$ cat src/rtl/mipsalu_mc.sv
// Registered MIPS ALU with iterative multiply/divide and HI/LO behind a valid/ready handshake.
// Define MIPSALU_DIV_EN to build the divider; otherwise DIV/DIVU complete in one cycle with ALUOut=0.
module mipsalu_mc #(
  parameter int LEN = 32
) (
  input  logic           clk,
  input  logic           rst_n,
  input  logic           InValid,
  output logic           Ready,
  input  logic [3:0]     ALUctl,
  input  logic [LEN-1:0] A,
  input  logic [LEN-1:0] B,
  output logic           ResValid,
  output logic [LEN-1:0] ALUOut,
  output logic           Zero,
  output logic           Overflow,
  output logic           DivZero,
  output logic [LEN-1:0] HI,
  output logic [LEN-1:0] LO
);
  localparam int SHW = $clog2(LEN);

  typedef enum logic [1:0] {IDLE, ITER, FIX} state_t;

  state_t         state, state_nx;
  logic [SHW-1:0] cnt;
  logic [LEN-1:0] wh, wl, opnd;
  logic           neg_q;
`ifdef MIPSALU_DIV_EN
  logic           is_div, neg_r, dvz;
  logic [LEN:0]   dt;
  logic           dge;
  logic [LEN-1:0] drem;
`endif

  logic           accept, multi_op, signed_op;
  logic [LEN-1:0] amag, bmag;
  logic [SHW-1:0] shamt;
  logic [LEN-1:0] sum, diff, sc_res;
  logic           sc_ovf;
  logic [LEN:0]   msum;
  logic [2*LEN-1:0] prod;
  logic [LEN-1:0] fix_hi, fix_lo;

  assign Ready  = (state == IDLE);
  assign accept = InValid & Ready;
  assign shamt  = B[SHW-1:0];
  assign sum    = A + B;
  assign diff   = A - B;

`ifdef MIPSALU_DIV_EN
  assign multi_op  = (ALUctl >= 4'd11) && (ALUctl <= 4'd14);
  assign signed_op = (ALUctl == 4'd11) || (ALUctl == 4'd13);
`else
  assign multi_op  = (ALUctl == 4'd11) || (ALUctl == 4'd12);
  assign signed_op = (ALUctl == 4'd11);
`endif

  assign amag = (signed_op && A[LEN-1]) ? -A : A;
  assign bmag = (signed_op && B[LEN-1]) ? -B : B;

  always_ff @(posedge clk or negedge rst_n) begin
    if (!rst_n) state <= IDLE;
    else        state <= state_nx;
  end

  always_comb begin
    state_nx = state;
    case (state)
      IDLE:    if (accept && multi_op) state_nx = ITER;
      ITER:    if (cnt == SHW'(LEN-1)) state_nx = FIX;
      FIX:     state_nx = IDLE;
      default: state_nx = IDLE;
    endcase
  end

  always_comb begin
    sc_res = '0;
    sc_ovf = 1'b0;
    case (ALUctl)
      4'd0:  sc_res = A & B;
      4'd1:  sc_res = A | B;
      4'd2: begin
        sc_res = sum;
        sc_ovf = (A[LEN-1] == B[LEN-1]) && (sum[LEN-1] != A[LEN-1]);
      end
      4'd3: begin
        sc_res = diff;
        sc_ovf = (A[LEN-1] != B[LEN-1]) && (diff[LEN-1] != A[LEN-1]);
      end
      4'd4:  sc_res = LEN'($signed(A) < $signed(B));
      4'd5:  sc_res = ~(A | B);
      4'd6:  sc_res = A ^ B;
      4'd7:  sc_res = LEN'(A < B);
      4'd8:  sc_res = A << shamt;
      4'd9:  sc_res = A >> shamt;
      4'd10: sc_res = $unsigned($signed(A) >>> shamt);
      default: sc_res = '0;
    endcase
  end

  // Multiply: wh:wl is the running product, multiplier bits leave wl from the bottom.
  assign msum = {1'b0, wh} + (wl[0] ? {1'b0, opnd} : '0);

`ifdef MIPSALU_DIV_EN
  // Restoring divide: wh is the partial remainder, wl shifts the dividend out and quotient in.
  assign dt   = {wh, wl[LEN-1]};
  assign dge  = (dt >= {1'b0, opnd});
  assign drem = dge ? (dt[LEN-1:0] - opnd) : dt[LEN-1:0];
`endif

  always_comb begin
    prod   = {wh, wl};
    if (neg_q) prod = -prod;
    fix_hi = prod[2*LEN-1:LEN];
    fix_lo = prod[LEN-1:0];
`ifdef MIPSALU_DIV_EN
    // A zero divisor leaves the dividend magnitude in wh, so the sign fix restores A in HI.
    if (is_div) begin
      fix_lo = neg_q ? -wl : wl;
      fix_hi = neg_r ? -wh : wh;
      if (dvz) fix_lo = '1;
    end
`endif
  end

  always_ff @(posedge clk or negedge rst_n) begin
    if (!rst_n) begin
      cnt      <= '0;
      wh       <= '0;
      wl       <= '0;
      opnd     <= '0;
      neg_q    <= 1'b0;
`ifdef MIPSALU_DIV_EN
      is_div   <= 1'b0;
      neg_r    <= 1'b0;
      dvz      <= 1'b0;
`endif
      ResValid <= 1'b0;
      ALUOut   <= '0;
      Zero     <= 1'b1;
      Overflow <= 1'b0;
      DivZero  <= 1'b0;
      HI       <= '0;
      LO       <= '0;
    end else begin
      ResValid <= 1'b0;
      case (state)
        IDLE: begin
          if (accept) begin
            if (multi_op) begin
              cnt   <= '0;
              wh    <= '0;
              neg_q <= signed_op & (A[LEN-1] ^ B[LEN-1]);
`ifdef MIPSALU_DIV_EN
              is_div <= (ALUctl == 4'd13) || (ALUctl == 4'd14);
              neg_r  <= signed_op & A[LEN-1];
              dvz    <= (B == '0);
              if ((ALUctl == 4'd13) || (ALUctl == 4'd14)) begin
                wl   <= amag;
                opnd <= bmag;
              end else begin
                wl   <= bmag;
                opnd <= amag;
              end
`else
              wl   <= bmag;
              opnd <= amag;
`endif
            end else begin
              ALUOut   <= sc_res;
              Zero     <= (sc_res == '0);
              Overflow <= sc_ovf;
              DivZero  <= 1'b0;
              ResValid <= 1'b1;
            end
          end
        end
        ITER: begin
          cnt <= cnt + 1'b1;
`ifdef MIPSALU_DIV_EN
          if (is_div) begin
            wh <= drem;
            wl <= {wl[LEN-2:0], dge};
          end else begin
            wh <= msum[LEN:1];
            wl <= {msum[0], wl[LEN-1:1]};
          end
`else
          wh <= msum[LEN:1];
          wl <= {msum[0], wl[LEN-1:1]};
`endif
        end
        FIX: begin
          HI       <= fix_hi;
          LO       <= fix_lo;
          ALUOut   <= fix_lo;
          Zero     <= (fix_lo == '0);
          Overflow <= 1'b0;
`ifdef MIPSALU_DIV_EN
          DivZero  <= is_div & dvz;
`else
          DivZero  <= 1'b0;
`endif
          ResValid <= 1'b1;
        end
        default: ;
      endcase
    end
  end

endmodule

$ cat config.mk
export PLATFORM = asap7
export DESIGN_NAME = mipsalu_mc
export DESIGN_NICKNAME = d
export VERILOG_FILES = /design/src/rtl/mipsalu_mc.sv
export SDC_FILE = /design/constraint.sdc
export NUM_CORES = 1
export LEC_CHECK = 0
export ABC_AREA = 1
export ABC_CLOCK_PERIOD_IN_PS = 460
export BUFFER_PORTS_ARGS = -buffer_cell BUFx2_ASAP7_75t_R
export CORE_ASPECT_RATIO = 1.1
export CORE_MARGIN = 1.5
export CORE_UTILIZATION = 57
export CORNER = TC
export CTS_CLUSTER_DIAMETER = 20
export DETAILED_ROUTE_END_ITERATION = 7
export HOLD_SLACK_MARGIN = 10.0
export PLACE_DENSITY = 0.89
export SETUP_SLACK_MARGIN = 50.0
export SLEW_MARGIN = 10
export SYNTH_ARGS = -nofsm -noshare
export SYNTH_HDL_FRONTEND = slang
export SYNTH_SLANG_ARGS = --single-unit
$ cat constraint.sdc
# times in ps, capacitances in fF
create_clock -name clk -period 460 [get_ports clk]
set_input_delay 46 -clock clk [delete_from_list [all_inputs] [get_ports clk]]
set_output_delay 46 -clock clk [all_outputs]
set_load 2 [all_outputs]
### Yosys cells after proc, flatten, opt, wreduce, memory -nomap -nowiden

Cells that the tools add are included.

| word-level totals | value |
|---|---|
| logic and storage cells | 105 |
| bits in latches | 0 |
| RAM bits | 0 |
| memories kept | 0 |
| output and inout port bits | 101 |
| register bits | 204 |
| bits in read-only memories | 0 |
| input port bits | 71 |

| cells by class | value |
|---|---|
| bitwise gates (word level) | 7 |
| eq/ne operators | 24 |
| multipliers | 0 |
| shift-type cells | 3 |
| div/mod/pow operators | 0 |
| reduce and logical (&&, ||, !) cells | 16 |
| $add $sub $neg | 7 |
| muxes and demuxes | 33 |
| magnitude comparators | 2 |

Operators with widths:

| cell | count |
|---|---|
| one-hot mux 32 bit (11 select lines) | 1 |
| 2-to-1 mux 32 bit | 9 |
| one-hot mux 32 bit (2 select lines) | 3 |
| zero test 32 bit | 2 |
| less-than comparator 32 bit | 2 |
| 2-to-1 mux 64 bit | 1 |
| negator 32 bit | 2 |
| negator 64 bit | 1 |
| adder 32 x 32 -> 33 bit | 1 |
| adder 32 bit | 1 |
| bitwise AND 32 bit | 1 |
| inverter 32 bit | 1 |
| OR 32 bit | 1 |
| left shift 32 x 5 -> 32 bit | 1 |
| right shift 32 x 5 -> 32 bit | 1 |
| >>> shifter 32 x 5 -> 32 bit | 1 |
| subtractor 32 bit | 1 |
| XOR 32 bit | 1 |
| equality test 4 bit (second input constant) | 5 |
| equality test 4 x 3 -> 1 bit (second input constant) | 4 |
| 2-to-1 mux 5 bit | 2 |
| one-hot mux 1 bit (2 select lines) | 5 |
| one-hot mux 5 bit (2 select lines) | 1 |
| AND reduction 3 bit | 3 |
| other kinds (21) | 41 |

### Logic depth before layout (Yosys ltp)

Gate-level depths: netlist of run 1.

| logic depth | value |
|---|---|
| depth in word-level cells | 7 |
| gate-level depth with buffers | 23 |
| gate-level depth less buffers | 22 |

### Worst setup path after synthesis of run 1

No wires, ideal clock.

| timing | value |
|---|---|
| kind | reg-to-reg |
| from | register wl[0] |
| to | register wh[31] |
| cell stages (with the launch flop) | 21 |
| buffers on the path | 4 |
| library setup time | 28.6 ps |
| data arrival time | 499.8 ps |
| clock period less this slack | 528.4 ps |
| required time | 431.4 ps |
| slack | -68.4 ps |
| cell sequence | DFFASRHQNx1 > BUFx6f > INVx1 > BUFx2 > BUFx2 > BUFx2 > AND3x1 > FAx1 > MAJx2 > AOI21x1 > NAND2x1 > AO21x1 > NOR2x1 > NOR2x1 > OAI21x1 > AOI21x1 > NOR2x1 > AOI21x1 > OAI21x1 > AOI21x1 > OAI21x1 |

| between the ends | value |
|---|---|
| longest elaborated chain between the ends | 3 |

RTL lines:

| what | RTL line | RTL |
|---|---|---|
| from (decl) | 27 | `logic [LEN-1:0] wh, wl, opnd;` |
| from (signal assigned) | 167 | `wl <= bmag;` |
| from (signal assigned) | 191 | `wl <= {msum[0], wl[LEN-1:1]};` |
| 2-to-1 mux 32 bit | 103 | `assign msum = {1'b0, wh} + (wl[0] ? {1'b0, opnd} : '0);` |
| adder 32 x 32 -> 33 bit | 103 |  |
| one-hot mux 32 bit (2 select lines) | 148 | `case (state)` |
| to (signal assigned) | 190 | `wh <= msum[LEN:1];` |
| to (decl) | 27 |  |

Every way passes these cells.
A chain may end at the register's enable or synchronous reset.

### Worst setup path after layout of run 1

| timing | value |
|---|---|
| from | register wl[0] |
| to | register wh[27] |

Same word-level chain as after synthesis.

==> flow_metrics.env, run 1 <==
export IMPL_r2r_slack_ps=12
export IMPL_ctsLongestPathBuffers=3
export IMPL_r2r_start="wl[0]"
export IMPL_cts_max_level=1
export IMPL_tightest_slew_ps=228
export IMPL_synthFlopType="DFFASRHQNx1"
export IMPL_syn_avg_cell_area_um2=0.112
export IMPL_critPathMaxFanout=8
export IMPL_hold_viol=0
export IMPL_cts_buffers=12
export IMPL_outcome="finished, final reports clean"
export IMPL_die_w_um=28.6
export IMPL_switching_share=0.461
export IMPL_ios=172
export IMPL_clkPwrFrac=0.101
export IMPL_rows=104
export IMPL_post_route_period_util=0.974
export IMPL_worstPathArrival_ps=510
export IMPL_place_detailed_hpwl_mm=10.8
export IMPL_switching_power_mw=1.75
export IMPL_grt_pass1_wl_mm=18.5
export IMPL_synthToLayoutAreaGrowth_pct=16.9
export IMPL_synth_top_area_cell="DFFASRHQNx1"
export IMPL_diodes=0
export IMPL_relSlewSlack=0.286
export IMPL_fin_crit_ps=448
export IMPL_p_total_mw=3.78
export IMPL_hp_class="input pin to asynchronous set/reset pin"
export IMPL_drive_above_1_share=0.314
export IMPL_holdWs_ps=16.3
export IMPL_drt_pass1_iterations=6
export IMPL_nets=4488
export IMPL_comb_power_share=0.656
export IMPL_grt_setup_unrepaired="true"
export IMPL_netlist_area_leader_share=0.187
export IMPL_clockRootBuffer="BUFx8"
export IMPL_drv_cap=0
export IMPL_netlist_area_um2=412
export IMPL_start_kind="flop"
export IMPL_drtAntennaViolNets=0
export IMPL_grt_pass1_vias=32531
export IMPL_slew_violations=0
export IMPL_wl_m3_mm=6.29
export IMPL_core_area_um2=719
export IMPL_clk_latency_ps=82
export IMPL_internal_power_mw=2.04
export IMPL_finalSetupViolations=0
export IMPL_vias=37947
export IMPL_start_util=0.574
export IMPL_ys_seq_area_frac=0.187
export IMPL_skew_ps=8.33
export IMPL_wl_m4_mm=2.42
export IMPL_ys_async_sr_fraction=1.00
export IMPL_ys_types=56
export IMPL_crit_type="flop to flop"
export IMPL_syn_inst=3680
export IMPL_wl_m2_mm=3.40
export IMPL_critPathRequiredTime_ps=521
export IMPL_stdcell_count=4679
export IMPL_io_buffers=170
export IMPL_power_density_nw_per_um2=7850
export IMPL_cts_tree="built"
export IMPL_fmax_mhz=2230
export IMPL_end_kind="flop"
export IMPL_grt_use_total=0.165
export IMPL_synth_warnings=1
export IMPL_grt_max_degree=92
export IMPL_p_leak_nw=397
export IMPL_avgRoutedWirePerCell_um=2.81
export IMPL_fillers=3191
export IMPL_synth_seq_cells=203
export IMPL_cts_sinks=203
export IMPL_grt_overflow=0
export IMPL_seqPwrFrac=0.244
export IMPL_worst_r2r_cell_count=16
export IMPL_dpl_cell_count=4578
export IMPL_drc=0
export IMPL_mostFrequentLayoutCells="539 x BUFx3, 430 x INVx1, 403 x NOR2x1"
export IMPL_drtIter0Drc=812
export IMPL_drt_total_wl_mm=13.1
export IMPL_reg2reg_to="wh[27]"
export IMPL_drt_vias_per_instance=8.11
export IMPL_globalplace_congestion=0.727
export IMPL_dieHeight_um=31.2
export IMPL_clk_pin_slew_worst_paths_ps=20
export IMPL_synth_area_leaders="DFFASRHQNx1 19%, OAI21x1 10%, NOR2x1 8.7%"
export IMPL_final_common_cell="BUFx3"
export IMPL_die_area_um2=894
export IMPL_irDropWorstVdd_mv=5.74
==> synth_stat cells, types with 14 or more instances <==
cell type / instances
OR3x1: 44
XOR2x2: 108
INVx1: 452
AND4x1: 23
BUFx2: 119
NOR2x1: 409
NAND2x2: 31
AO21x1: 353
XNOR2x2: 25
INVx2: 23
OAI21x1: 363
OA21x2: 138
DFFASRHQNx1: 203
AND3x1: 112
AO22x1: 15
OAI22x1: 33
AO32x1: 30
BUFx6f: 31
BUFx4f: 15
NAND2x1: 400
NOR3x1: 24
NOR2x2: 31
AND2x2: 166
BUFx3: 38
MAJx2: 14
NAND3x1: 45
AOI21x1: 303
AO221x1: 16
==> per-layer routing <==
layer  GRT usage  part of all wire  up-vias
M1             -                 -    13432
M2         0.336              0.26    19634
M3         0.338              0.48     4172
M4        0.0603              0.18      651
M5        0.0719             0.072       46
M6       0.00117            0.0037       12
M7       0.00194            0.0017        -
==> worst max-delay path, cell delays in order, from the launching register on <==
cell	delay, ps
DFFASRHQNx1	67
BUFx3	29
BUFx12f	21
BUFx6f	19
OR3x1	36
AND2x2	31
AND2x2	27
INVx1	15
NOR2x1	19
NOR2x1	19
OAI21x1	18
AOI21x1	20
NOR2x1	21
AOI21x1	23
OAI21x1	20
AND2x2	27
OAI21x1	12
==> cells by family (layout without fill, tap and decap cells) <==
group / after synthesis / in the layout / synth area share
xor gates and xnor gates: 137 / 137 / 0.0534
AOI/OAI and AO/OA: 1296 / 1296 / 0.345
buffers and inverters: 686 / 1222 / 0.0977
and+or+nand+nor: 1337 / 1337 / 0.311
other: 2 / 204 / 0.000212
adders and majority gates: 19 / 19 / 0.00693
DFF: 203 / 203 / 0.187
==> state kept, by name, summed over array words and instances (netlist names), 2 cells and up <==
signal	flops
ALUOut	32
HI	32
LO	32
cnt	5
opnd	32
state	2
wh	32
wl	32
==> worst max path at each step <==
stage | startpoint | to | slack, ps
after detailed placement | A[19] | Zero | -53
after CTS | wl[0] | wh[30] | 25
final | wl[0] | wh[27] | 12
after floorplan | B[11] | Zero | -36
after global placement | A[19] | Zero | -41
after global routing | wl[0] | wh[27] | 4
==> metrics by stage <==
stage	worst slack (ps)	setup TNS [ps]	util	cell area, um^2
final	12.0	0	0.671	482
after CTS	25.3	0	0.660	474
after floorplan	-36.3	-51.5	-	424
after detailed placement	-52.6	-140	0.649	466
after global routing	4.28	0	0.671	482
after global placement	-41.2	-74.6	0.649	466
==> power by group through the flow <==
stage | clock [mW] | combinational, mW | sequential, mW
global route | 0.392 | 2.55 | 0.928
CTS | 0.377 | 2.33 | 0.912
finish | 0.380 | 2.48 | 0.922
global placement | 0 | 2.26 | 0.919
floorplan | 0 | 1.95 | 0.871
detailed placement | 0 | 2.30 | 0.925
==> layout make-up <==
cell class | count | area (um^2) | share of cell area
Multi-Input combinational cell | 2789 | 298 | 0.618
Sequential cell | 203 | 77.0 | 0.160
Timing Repair Buffer | 722 | 64.1 | 0.133
Inverter | 480 | 21.9 | 0.0454
Tie cell | 204 | 8.92 | 0.0185
Tap cell | 261 | 7.61 | 0.0158
Clock buffer | 14 | 3.81 | 0.00789
Clock inverter | 6 | 1.11 | 0.00230
==> timing repair <==
action                                  in CTS  in global routing
gates cloned                                 0                  1
endpoints found under the setup margin      26                 24
setup buffers                               21                 56
endpoints found under the hold margin       69                  0
resized for setup                           26                 85
pin swaps                                   40                 98
hold buffers                                 3                  0
Power figures use the tool's default switching activity.
==> inputs of run 2 (changes only) <==
==> constraint.sdc (replaced) <==
# times in ps, capacitances in fF
create_clock -name clk -period 460 [get_ports clk]
set_input_delay 23 -clock clk [delete_from_list [all_inputs] [get_ports clk]]
set_output_delay 23 -clock clk [all_outputs]
set_load 2 [all_outputs]
==> flow_metrics.env, run 2 (synthesis results as in run 1) <==
export IMPL_grt_overflow=0
export IMPL_final_area_um2=474
export IMPL_crit_type="flop to flop"
export IMPL_nets=4427
export IMPL_hp_class="input pin to flop"
export IMPL_ios=172
export IMPL_fmax_mhz=2280
export IMPL_fin_crit_ps=439
export IMPL_drc=0
export IMPL_grt_max_degree=77
export IMPL_die_w_um=28.6
export IMPL_cts_max_level=1
export IMPL_fillers=3300
export IMPL_post_route_period_util=0.955
export IMPL_dieHeight_um=31.2
export IMPL_register_area_um2=77.0
export IMPL_clk_latency_ps=80
export IMPL_multi_input_area_um2=297
export IMPL_crit_slowest_cell="DFFASRHQNx1"
export IMPL_fin_tns_setup_ps=0
export IMPL_avgRoutedWirePerCell_um=2.82
export IMPL_finalSetupViolations=0
export IMPL_drive_above_1_share=0.299
export IMPL_grt_pass1_wl_mm=18.6
export IMPL_start_kind="flop"
export IMPL_vias=37088
export IMPL_critical_path_top_delay_family="compound AO/OA/AOI/OAI gates"
export IMPL_io_buffers=170
export IMPL_critPathMaxFanout=3
export IMPL_critical_path_max_stage_delay_ps=62
export IMPL_grt_use_total=0.167
export IMPL_rows=104
export IMPL_drt_pass1_iterations=4
export IMPL_power_density_nw_per_um2=7940
export IMPL_final_common_cell="BUFx3"
export IMPL_drtIter0Drc=849
export IMPL_outcome="finished, final reports clean"
export IMPL_mostFrequentLayoutCells="449 x BUFx3, 436 x INVx1, 405 x NOR2x1"
export IMPL_dpl_instance_area_um2=461
export IMPL_path_cells="BUFx3 > INVx5 > AND3x4 > FAx1 > MAJx2 > AOI21x1 > NAND2x1 > AO21x2 > NOR2x1 > NOR2x1 > OAI21x1 > AOI21x1 > NOR2x1 > AOI21x1 > OAI21x1 > OAI21x1 > OAI21x1"
export IMPL_irDropWorstVdd_mv=5.11
export IMPL_clockRootBuffer="BUFx8"
export IMPL_die_area_um2=894
export IMPL_tightest_slew_ps=242
export IMPL_grt_pass1_vias=32647
export IMPL_cts_sinks=203
export IMPL_cts_tree="built"
export IMPL_synthToLayoutAreaGrowth_pct=14.9
export IMPL_diodes=0
export IMPL_core_area_um2=719
export IMPL_grt_setup_unrepaired="true"
export IMPL_drtAntennaViolNets=0
export IMPL_drt_vias_per_instance=8.04
export IMPL_clk_pin_slew_worst_paths_ps=19
export IMPL_start_util=0.574
export IMPL_globalplace_congestion=0.716
export IMPL_ctsLongestPathBuffers=3
export IMPL_crit_buf_inv=2
export IMPL_p_leak_nw=383
export IMPL_hold_viol=0
export IMPL_slew_violations=0
export IMPL_cts_buffers=11
export IMPL_critPathRequiredTime_ps=520
export IMPL_drt_total_wl_mm=13.0
export IMPL_holdWs_ps=12.9
export IMPL_place_detailed_hpwl_mm=10.6
export IMPL_skew_ps=7.32
export IMPL_relSlewSlack=0.243
export IMPL_end_kind="flop"
export IMPL_worstPathArrival_ps=499
export IMPL_drv_cap=0
export IMPL_crit_top_cell="OAI21x1"
-- run 2: timing repair --
action | CTS | global route
setup endpoints to repair | 31 | 19
hold buffers | 15 | 1
endpoints found under the hold margin | 86 | 1
pin swaps | 41 | 46
gates cloned | 1 | 0
setup buffers | 35 | 28
-- run 2: layout make-up --
type                    count  share of cell area
well taps                 261              0.0161
repair buffers            662               0.122
flip-flops and latches    203               0.162
inverters                 480              0.0461
clock buffers              14             0.00742
tie cells                 204              0.0188
multi-input cells        2789               0.626
clock inverters             2            0.000431
-- run 2: through the flow --
step	worst slack [ps]	std cells	power [mW]	util
2_1_floorplan	-13.3	3882	2.82	-
3_3_place_gp	-19.7	4519	3.17	0.642
3_5_place_dp	-29.5	4519	3.21	0.642
4_1_cts	31.6	4586	3.64	0.655
5_1_grt	9.79	4615	3.84	0.659
6_report	20.8	4615	3.76	0.659
-- run 2: power by group --
part / internal [mW] / leakage (nW) / switching (mW)
Combinational: 1.15 / 343 / 1.35
Clock: 0.162 / 5.61 / 0.174
Sequential: 0.716 / 35.0 / 0.205
-- run 2: path summary, 6_finish.rpt --
| kind | cells after the start | from | to | slack (ps) |
|---|---|---|---|---|
| worst max-delay path | 17 | wl[0] | wh[27] | 21 |
| worst max register to register | 17 | wl[0] | wh[27] | 21 |
| worst min register to register | 1 | ALUOut[25] | ALUOut[25] | 57 |
| worst min-delay path | 4 | A[30] | opnd[30] | 13 |
| min in group asynchronous | 5 | rst_n | HI[28] | 18 |
| max in group asynchronous | 5 | rst_n | ALUOut[5] | 351 |
-- run 2: worst min-delay path: stages --
cell and delay (ps):
BUFx2 20, INVx1 24, XOR2x2 29, OAI21x1 9
-- run 2: layer usage --
metal	share of wire	track usage	routed length (um)
M2	0.27	0.335	3480
M3	0.49	0.346	6320
M4	0.18	0.0668	2330
M5	0.066	0.0662	865
M6	0.0022	0	29
M7	0	0	0
